===== src/rtl/countdown_timer.sv =====
// Kitchen countdown timer: mm:ss is set with button pulses, counted down once per
// tick to 00:00, then a blinking alarm runs for ALARM_SEC ticks or until acknowledged.
module countdown_timer #(
    parameter int TICK_DIV  = 50000000,
    parameter int ALARM_SEC = 10
) (
    input  logic       CLK,
    input  logic       RST,
    input  logic       start_stop,
    input  logic       clr,
    input  logic       minup,
    input  logic       secup,
    output logic [2:0] min10,
    output logic [3:0] min1,
    output logic [2:0] sec10,
    output logic [3:0] sec1,
    output logic       running,
    output logic       alarm,
    output logic       blank
);

    localparam int DIV_W = (TICK_DIV > 1) ? $clog2(TICK_DIV) : 1;
    localparam int CNT_W = (ALARM_SEC > 1) ? $clog2(ALARM_SEC) : 1;
    localparam logic [DIV_W-1:0] DIV_MAX  = DIV_W'(TICK_DIV - 1);
    localparam logic [DIV_W-1:0] DIV_HALF = DIV_W'(TICK_DIV / 2);
    localparam logic [CNT_W-1:0] CNT_LAST = CNT_W'(ALARM_SEC - 1);

    typedef enum logic [1:0] {
        IDLE  = 2'd0,
        RUN   = 2'd1,
        PAUSE = 2'd2,
        ALARM = 2'd3
    } state_t;

    state_t           state_r, state_nx;
    logic [2:0]       min10_r, min10_nx, sec10_r, sec10_nx;
    logic [3:0]       min1_r, min1_nx, sec1_r, sec1_nx;
    logic [DIV_W-1:0] div_r, div_nx;
    logic [CNT_W-1:0] acnt_r, acnt_nx;
    logic             running_r, alarm_r, blank_r;
    logic             tick_s, time_zero_s, last_sec_s;

    // Increment a BCD 00..59 field, wrapping 59 -> 00 with no carry out.
    function automatic logic [6:0] inc60(input logic [2:0] tens, input logic [3:0] ones);
        logic [6:0] res;
        if (ones != 4'd9) begin
            res = {tens, ones + 4'd1};
        end else if (tens != 3'd5) begin
            res = {tens + 3'd1, 4'd0};
        end else begin
            res = 7'd0;
        end
        return res;
    endfunction

    assign tick_s      = (div_r == DIV_MAX);
    assign time_zero_s = (min10_r == 3'd0) && (min1_r == 4'd0) && (sec10_r == 3'd0) && (sec1_r == 4'd0);
    assign last_sec_s  = (min10_r == 3'd0) && (min1_r == 4'd0) && (sec10_r == 3'd0) && (sec1_r <= 4'd1);

    // Next state, next digits, divider and alarm counter.
    always_comb begin
        state_nx = state_r;
        min10_nx = min10_r;
        min1_nx  = min1_r;
        sec10_nx = sec10_r;
        sec1_nx  = sec1_r;
        div_nx   = {DIV_W{1'b0}};
        acnt_nx  = {CNT_W{1'b0}};
        case (state_r)
            IDLE, PAUSE: begin
                if (clr) begin
                    state_nx = IDLE;
                    min10_nx = 3'd0;
                    min1_nx  = 4'd0;
                    sec10_nx = 3'd0;
                    sec1_nx  = 4'd0;
                end else if (start_stop) begin
                    if (!time_zero_s) begin
                        state_nx = RUN;
                    end else begin
                        state_nx = state_r;
                    end
                end else begin
                    if (minup) begin
                        {min10_nx, min1_nx} = inc60(min10_r, min1_r);
                    end else begin
                        {min10_nx, min1_nx} = {min10_r, min1_r};
                    end
                    if (secup) begin
                        {sec10_nx, sec1_nx} = inc60(sec10_r, sec1_r);
                    end else begin
                        {sec10_nx, sec1_nx} = {sec10_r, sec1_r};
                    end
                end
            end
            RUN: begin
                if (clr) begin
                    state_nx = IDLE;
                    min10_nx = 3'd0;
                    min1_nx  = 4'd0;
                    sec10_nx = 3'd0;
                    sec1_nx  = 4'd0;
                end else if (start_stop) begin
                    state_nx = PAUSE;
                end else if (tick_s) begin
                    // The borrow chain can never pass below 00:00: the last second lands on ALARM.
                    if (last_sec_s) begin
                        state_nx = ALARM;
                        sec1_nx  = 4'd0;
                    end else if (sec1_r != 4'd0) begin
                        sec1_nx = sec1_r - 4'd1;
                    end else begin
                        sec1_nx = 4'd9;
                        if (sec10_r != 3'd0) begin
                            sec10_nx = sec10_r - 3'd1;
                        end else begin
                            sec10_nx = 3'd5;
                            if (min1_r != 4'd0) begin
                                min1_nx = min1_r - 4'd1;
                            end else begin
                                min1_nx  = 4'd9;
                                min10_nx = (min10_r != 3'd0) ? (min10_r - 3'd1) : 3'd0;
                            end
                        end
                    end
                end else begin
                    div_nx = div_r + DIV_W'(1);
                end
            end
            ALARM: begin
                if (clr || start_stop) begin
                    state_nx = IDLE;
                end else if (tick_s) begin
                    if (acnt_r == CNT_LAST) begin
                        state_nx = IDLE;
                    end else begin
                        acnt_nx = acnt_r + CNT_W'(1);
                    end
                end else begin
                    div_nx  = div_r + DIV_W'(1);
                    acnt_nx = acnt_r;
                end
            end
            default: begin
                state_nx = IDLE;
            end
        endcase
    end

    // State register.
    always_ff @(posedge CLK or negedge RST) begin
        if (!RST) begin
            state_r <= IDLE;
        end else begin
            state_r <= state_nx;
        end
    end

    // Datapath and registered status outputs, derived from next-cycle values.
    always_ff @(posedge CLK or negedge RST) begin
        if (!RST) begin
            min10_r   <= 3'd0;
            min1_r    <= 4'd0;
            sec10_r   <= 3'd0;
            sec1_r    <= 4'd0;
            div_r     <= {DIV_W{1'b0}};
            acnt_r    <= {CNT_W{1'b0}};
            running_r <= 1'b0;
            alarm_r   <= 1'b0;
            blank_r   <= 1'b0;
        end else begin
            min10_r   <= min10_nx;
            min1_r    <= min1_nx;
            sec10_r   <= sec10_nx;
            sec1_r    <= sec1_nx;
            div_r     <= div_nx;
            acnt_r    <= acnt_nx;
            running_r <= (state_nx == RUN);
            alarm_r   <= (state_nx == ALARM);
            blank_r   <= (state_nx == ALARM) && (div_nx >= DIV_HALF);
        end
    end

    assign min10   = min10_r;
    assign min1    = min1_r;
    assign sec10   = sec10_r;
    assign sec1    = sec1_r;
    assign running = running_r;
    assign alarm   = alarm_r;
    assign blank   = blank_r;

endmodule


===== config.mk =====
export PLATFORM = ihp-sg13g2
export DESIGN_NAME = countdown_timer
export DESIGN_NICKNAME = d
export VERILOG_FILES = /design/src/rtl/countdown_timer.sv
export SDC_FILE = /design/constraint.sdc
export NUM_CORES = 1
export LEC_CHECK = 0
export ABC_AREA = 1
export BUFFER_PORTS_ARGS = -buffer_cell sg13g2_buf_2
export CAP_MARGIN = 0
export CELL_PAD_IN_SITES_DETAIL_PLACEMENT = 1
export CELL_PAD_IN_SITES_GLOBAL_PLACEMENT = 2
export CORE_UTILIZATION = 38
export CTS_CLUSTER_SIZE = 8
export DETAILED_ROUTE_END_ITERATION = 12
export PLACE_DENSITY_LB_ADDON = 0.1
export SYNTH_ARGS = -nofsm -noshare
export SYNTH_HDL_FRONTEND = slang
export SYNTH_SLANG_ARGS = --single-unit

===== constraint.sdc =====
create_clock -name CLK -period 2.2 [get_ports CLK]
set_input_delay 0.44 -clock CLK [delete_from_list [all_inputs] [get_ports CLK]]
set_output_delay 0.44 -clock CLK [all_outputs]
set_load 0.01 [all_outputs]

==> impl_metrics.tcl, run 1 <==
set metrics [dict create \
    critical_path.most_common_cell "nor3_2" \
    min_period_ns 2.07 \
    powerDensity_nw_per_um2 386 \
    post-route-period-util_pct 93.9 \
    vdd_drop_max_uv 3260 \
    slowest_delay_ns 0.20 \
    grt_pass1_wl_mm 16.0 \
    drv_fanout 0 \
    path_cells "nand2_2, nor3_2, nand4_1, nor3_2, nand4_1, nor3_2, nand3_1, nor3_2, nand2_2, nor2_2, nand3_1, nand2_1, nand2_2, a21oi_2" \
    n_tap_cell 0 \
    antenna_left 0 \
    via_per_inst 5.79 \
    overflow 0 \
    cts_made_buffers 9 \
    chipHeight_um 150 \
    firstDrtPassIters 4 \
    crit_arrival_ns 2.18 \
    critical_path.startpoint_type "flop" \
    hold_buffers 0 \
    outcome "finished, final reports clean" \
    multi_input_area_um2 2310 \
    drive_gt1_share_pct 11.4 \
    dp_hpwl_mm 7.70 \
    synth_cell_type_count 27 \
    avgSynthCellArea_um2 13.8 \
    leakagePower_uw 0.440 \
    start_util_pct 38.7 \
    crit_type "flop to flop" \
    h-tree-depth 3 \
    wl_per_cell_um 23.0 \
    gp_congestion 0.460 \
    worstPathRequired_ns 2.31 \
    setup_viol 0 \
    worst_pin_slew_ns 0.349 \
    core_area_um2 13000 \
    vias 2478 \
    slew_headroom_pct 86.1 \
    ctsRootBufferMaster "buf_4" \
    seq_area_frac_synth_pct 47.6 \
    grt_usage_pct 6.17 \
    antenna_found_initial 0 \
    finalWirelength_mm 9.83 \
    io_buffers 22 \
    syn-num-nets 370 \
    rows 30 \
    synth-seq-cells 49 \
    clock_path_buffers 2 \
    p_total_uw 2170 \
    finalClockSkew_ns 0.00990 \
    die_x_um 150 \
    dieArea_um2 22500 \
    netlist_area_um2 5040 \
    clk_pin_slew_worst_paths_ns 0.05 \
    max_clock_freq_ghz 0.484 \
    fillers 960 \
    slowest_stage "dfrbpq_2" \
    drc 0 \
    drt-initial-drc-count 119 \
    area_growth_pct 11.2 \
    synth_cells 364 \
    io_pins 23 \
    fin_nets 429 \
    hold_class "flop to flop" \
    clk_latency_ns 0.24 \
    hold_viol 0 \
    crit_path_end_kind "flop" \
    ys.warnings.count 1 \
    slew_violations 0 \
    first_global_vias 2704 \
    worst-path-max-fanout 3 \
    whs_ns 0.297 \
    cts_sinks 49 \
    max_cap_violations 0 \
    diodes 0 \
    grt_max_degree 9 \
    cts_tree "done" \
    seq_area_um2 2410 \
]
==> state kept, by name (all words and copies together) (netlist names) <==
name / count
alarm: 1
sec10: 3
blank: 1
div_r: 26
sec1: 4
acnt_r: 4
running: 1
min1: 4
state_r: 2
min10: 3
==> cell families after synthesis <==
logic type,after synthesis,share of synthesized area [%]
AO/OA/AOI/OAI,49,9.29
AND/OR/NAND/NOR,195,32.4
multiplexers,2,0.720
buffers and inverters,57,6.52
flip-flops,49,47.6
XOR/XNOR,12,3.46
==> power breakdown <==
part	internal, uW	switching, uW
sequential	1320	68.5
combinational	159	243
clock	161	216
==> layout make-up <==
type	count	area share, %
Timing Repair Buffer	50	7.19
Clock inverter	7	0.680
Multi-Input combinational cell	258	41.3
Inverter	55	5.60
Clock buffer	9	2.33
Sequential cell	49	42.9
==> what timing repair did <==
item                       4_1_cts  5_1_grt
setup buffers                    0       11
setup endpoints to repair        0        2
gates resized for setup          0        4
==> cells in the mapped netlist (all sizes together) <==
master	n	area share [%]
xnor2	11	3.2
nand4	10	2.2
a22oi	2	0.43
mux2	2	0.72
a21oi	24	4.4
nor2	57	8.4
nand3	17	3.1
buf	2	0.29
dfrbpq	49	48
xor2	1	0.29
nor2b	8	1.4
and3	1	0.25
nand2	65	9.6
nor3	26	5.4
nand2b	5	0.90
inv	55	6.2
a21o	1	0.25
and2	4	0.72
nor4	2	0.43
a221oi	2	0.58
o21ai	20	3.6
==> placed cells by master (no fill, tap or decap) <==
cell type and n:
and2_1 4, inv_8 1, mux2_1 2, inv_2 1
a22oi_1 2, nor2_2 3, a21oi_2 1, a221oi_1 2
buf_2 22, a21o_1 1, xor2_1 1, nor3_1 21
xnor2_1 11, o21ai_1 20, nand2b_1 5, nor2_1 54
inv_1 60, and3_1 1, nand2_2 4, nor2b_1 8
nor4_1 2, nand4_1 10, nand2_1 61, buf_1 28
dfrbpq_1 46, nor3_2 5, dfrbpq_2 3, buf_4 9
a21oi_1 23, nand3_1 17
==> metrics by stage <==
step	util, %	cell area (um^2)	TNS [ns]	setup slack, ns	std cells
after floorplan	-	5040	0	0.310	364
after global placement	41.1	5350	0	0.202	401
after detailed placement	41.1	5350	0	0.160	401
after CTS	42.4	5520	0	0.140	417
after global routing	43.1	5600	-0.0792	-0.0513	428
final	43.1	5600	0	0.134	428
==> worst paths after layout <==
path                           start   endpoint  slack, ns  depth (start not counted)
min in group asynchronous        RST  acnt_r[0]       0.42                          1
hold reg to reg            acnt_r[3]  acnt_r[3]       0.30                          2
setup / recovery            div_r[0]      blank       0.13                         14
hold / removal             acnt_r[3]  acnt_r[3]       0.30                          2
setup reg to reg            div_r[0]      blank       0.13                         14
max in group asynchronous        RST   div_r[2]       1.23                          3
==> per-layer routing <==
metal	vias to the layer above	part of all wire, %	GRT usage, %	wire [um]
Metal1	1342	-	-	-
Metal2	1117	53	14.8	5220
Metal3	19	46	10.4	4530
Metal4	0	0.78	0	77
Metal5	-	0	0	0
==> critical path: cells and delay by family, from the launching register on <==
kind	cells	cell delay, ns
flip-flops	1	0.20
AO/OA/AOI/OAI	1	0.07
AND/OR/NAND/NOR	13	1.65
(Power assumes the default switching activity.)
==> inputs of run 2 (changes only) <==
--- a/config.mk
+++ b/config.mk
@@ -14,6 +14,8 @@
 export CTS_CLUSTER_SIZE = 8
 export DETAILED_ROUTE_END_ITERATION = 12
 export PLACE_DENSITY_LB_ADDON = 0.1
+export RECOVER_POWER = 25
+export SETUP_SLACK_MARGIN = 0.1
 export SYNTH_ARGS = -nofsm -noshare
 export SYNTH_HDL_FRONTEND = slang
 export SYNTH_SLANG_ARGS = --single-unit
==> impl_metrics.tcl, run 2 (same netlist as run 1, synthesis figures left out) <==
set metrics [dict create \
    outcome "finished, final reports clean" \
    worst-path-max-fanout 3 \
    worstHoldPathCells 2 \
    chipHeight_um 150 \
    vdd_drop_max_uv 3260 \
    critical_path.startpoint_type "flop" \
    drc 0 \
    crit_path_end_kind "flop" \
    crit_type "flop to flop" \
    setup_viol 0 \
    slew_violations 0 \
    r2r-end "blank" \
    first_global_vias 2704 \
    grt_max_degree 9 \
    post-route-period-util_pct 93.5 \
    clk_pin_slew_worst_paths_ns 0.05 \
    crit_family "simple AND/OR/NAND/NOR gates" \
    slowest_delay_ns 0.20 \
    hold_class "flop to flop" \
    diodes 0 \
    slowest_stage "dfrbpq_2" \
    n_tap_cell 0 \
    fin_nets 432 \
    via_per_inst 5.74 \
    grt_pass1_wl_mm 16.0 \
    die_x_um 150 \
    clock_path_buffers 2 \
    r2r_start "div_r[1]" \
    cts_tree "done" \
    gp_congestion 0.460 \
    grt_usage_pct 6.17 \
    antenna_found_initial 0 \
    layout_commonest_cell "inv_1" \
    cts_made_buffers 9 \
    vias 2472 \
    min_period_ns 2.06 \
    ctsRootBufferMaster "buf_4" \
    powerDensity_nw_per_um2 385 \
    placed_cell_area_um2 5350 \
    leakagePower_uw 0.438 \
    reg2reg_depth 14 \
    pre_cts_slack_ns 0.160 \
    worstPathRequired_ns 2.31 \
    whs_ns 0.298 \
    io_buffers 22 \
    area_growth_pct 11.6 \
    path_cells "nand2_2, nor3_2, nand4_1, nor3_2, nand4_1, nor3_2, nand3_1, nor3_2, nand2_2, nor2_2, nand3_1, nand2_2, nand2_2, a21oi_2" \
    hold_viol 0 \
    rows 30 \
    crit_arrival_ns 2.17 \
    drt-initial-drc-count 133 \
    largest_reg_flops 26 \
    firstDrtPassIters 4 \
    overflow 0 \
    fin_area_um2 5620 \
    h-tree-depth 3 \
    max_clock_freq_ghz 0.486 \
    finalWirelength_mm 9.85 \
    io_pins 23 \
    min-delay-start "acnt_r[3]" \
    max_cap_violations 0 \
    r2r_slack_ns 0.14 \
    worst_slack_ns 0.143 \
    antenna_left 0 \
    final_cell_mix "inv_1 (60), nand2_1 (59), nor2_1 (54), dfrbpq_1 (46), buf_1 (32)" \
    final_util_pct 43.2 \
    wl_per_cell_um 22.9 \
    drive_gt1_share_pct 11.4 \
    core_area_um2 13000 \
    drv_fanout 0 \
    grt_setup_unrepaired "yes" \
    setup_tns_ns 0 \
    cts_sinks 49 \
    start_util_pct 38.7 \
    worst_pin_slew_ns 0.352 \
    top_register "div_r" \
    slew_headroom_pct 85.9 \
    clk_latency_ns 0.24 \
    dp_hpwl_mm 7.70 \
    path_buf_inv 0 \
    hold_buffers 0 \
    min_to "acnt_r[3]" \
    finalClockSkew_ns 0.0101 \
    dieArea_um2 22500 \
]
-- run 2: cell count changes in the layout (fill, tap and decap cells not counted) --
cell	previous run	this run
nor3_2	5	4
buf_2	22	21
nand2_2	4	6
nand2_1	61	59
nor3_1	21	22
buf_1	28	32
-- run 2: timing repair --
action / in CTS / in global routing
resized for setup: 0 / 6
endpoints found under the setup margin: 0 / 3
setup buffers: 0 / 14
-- run 2: stage by stage --
step                power (uW)  std cells
global route              2280        431
detailed placement        1810        401
CTS                       2190        417
floorplan                 1650        364
global placement          1810        401
finish                    2170        431
-- run 2: area by class of cell --
| cell class | instances | area [um^2] |
|---|---|---|
| Clock buffer | 9 | 131 |
| Clock inverter | 7 | 38.1 |
| Fill cell | 965 | 7380 |
| Inverter | 55 | 314 |
| Multi-Input combinational cell | 258 | 2310 |
| Sequential cell | 49 | 2410 |
| Timing Repair Buffer | 53 | 423 |
-- run 2: how the worst max path moves through the flow --
stage / start / to / slack, ns / depth (start not counted)
finish: div_r[1] / blank / 0.14 / 14
global route: div_r[1] / blank / -0.05 / 14
CTS: div_r[0] / blank / 0.14 / 14
detailed placement: div_r[0] / blank / 0.16 / 14
global placement: div_r[0] / blank / 0.20 / 14
floorplan: clr / blank / 0.31 / 18
-- run 2: routing by layer --
metal | vias to the layer above | track usage [%] | wire, um
Metal5 | - | 0 | 0
Metal4 | 0 | 0 | 45
Metal2 | 1120 | 14.8 | 5280
Metal1 | 1344 | - | -
Metal3 | 8 | 10.4 | 4530
-- run 2: tightest hold or removal path: cells and delay by family, from the launching register on --
family | cells | cell delay (ns)
flip-flops | 1 | 0.19
AND/OR/NAND/NOR | 1 | 0.04
AO/OA/AOI/OAI | 1 | 0.05
-- run 2: power breakdown --
| part | switching (uW) | internal (uW) |
|---|---|---|
| Sequential | 68.6 | 1320 |
| Combinational | 245 | 159 |
| Clock | 217 | 161 |
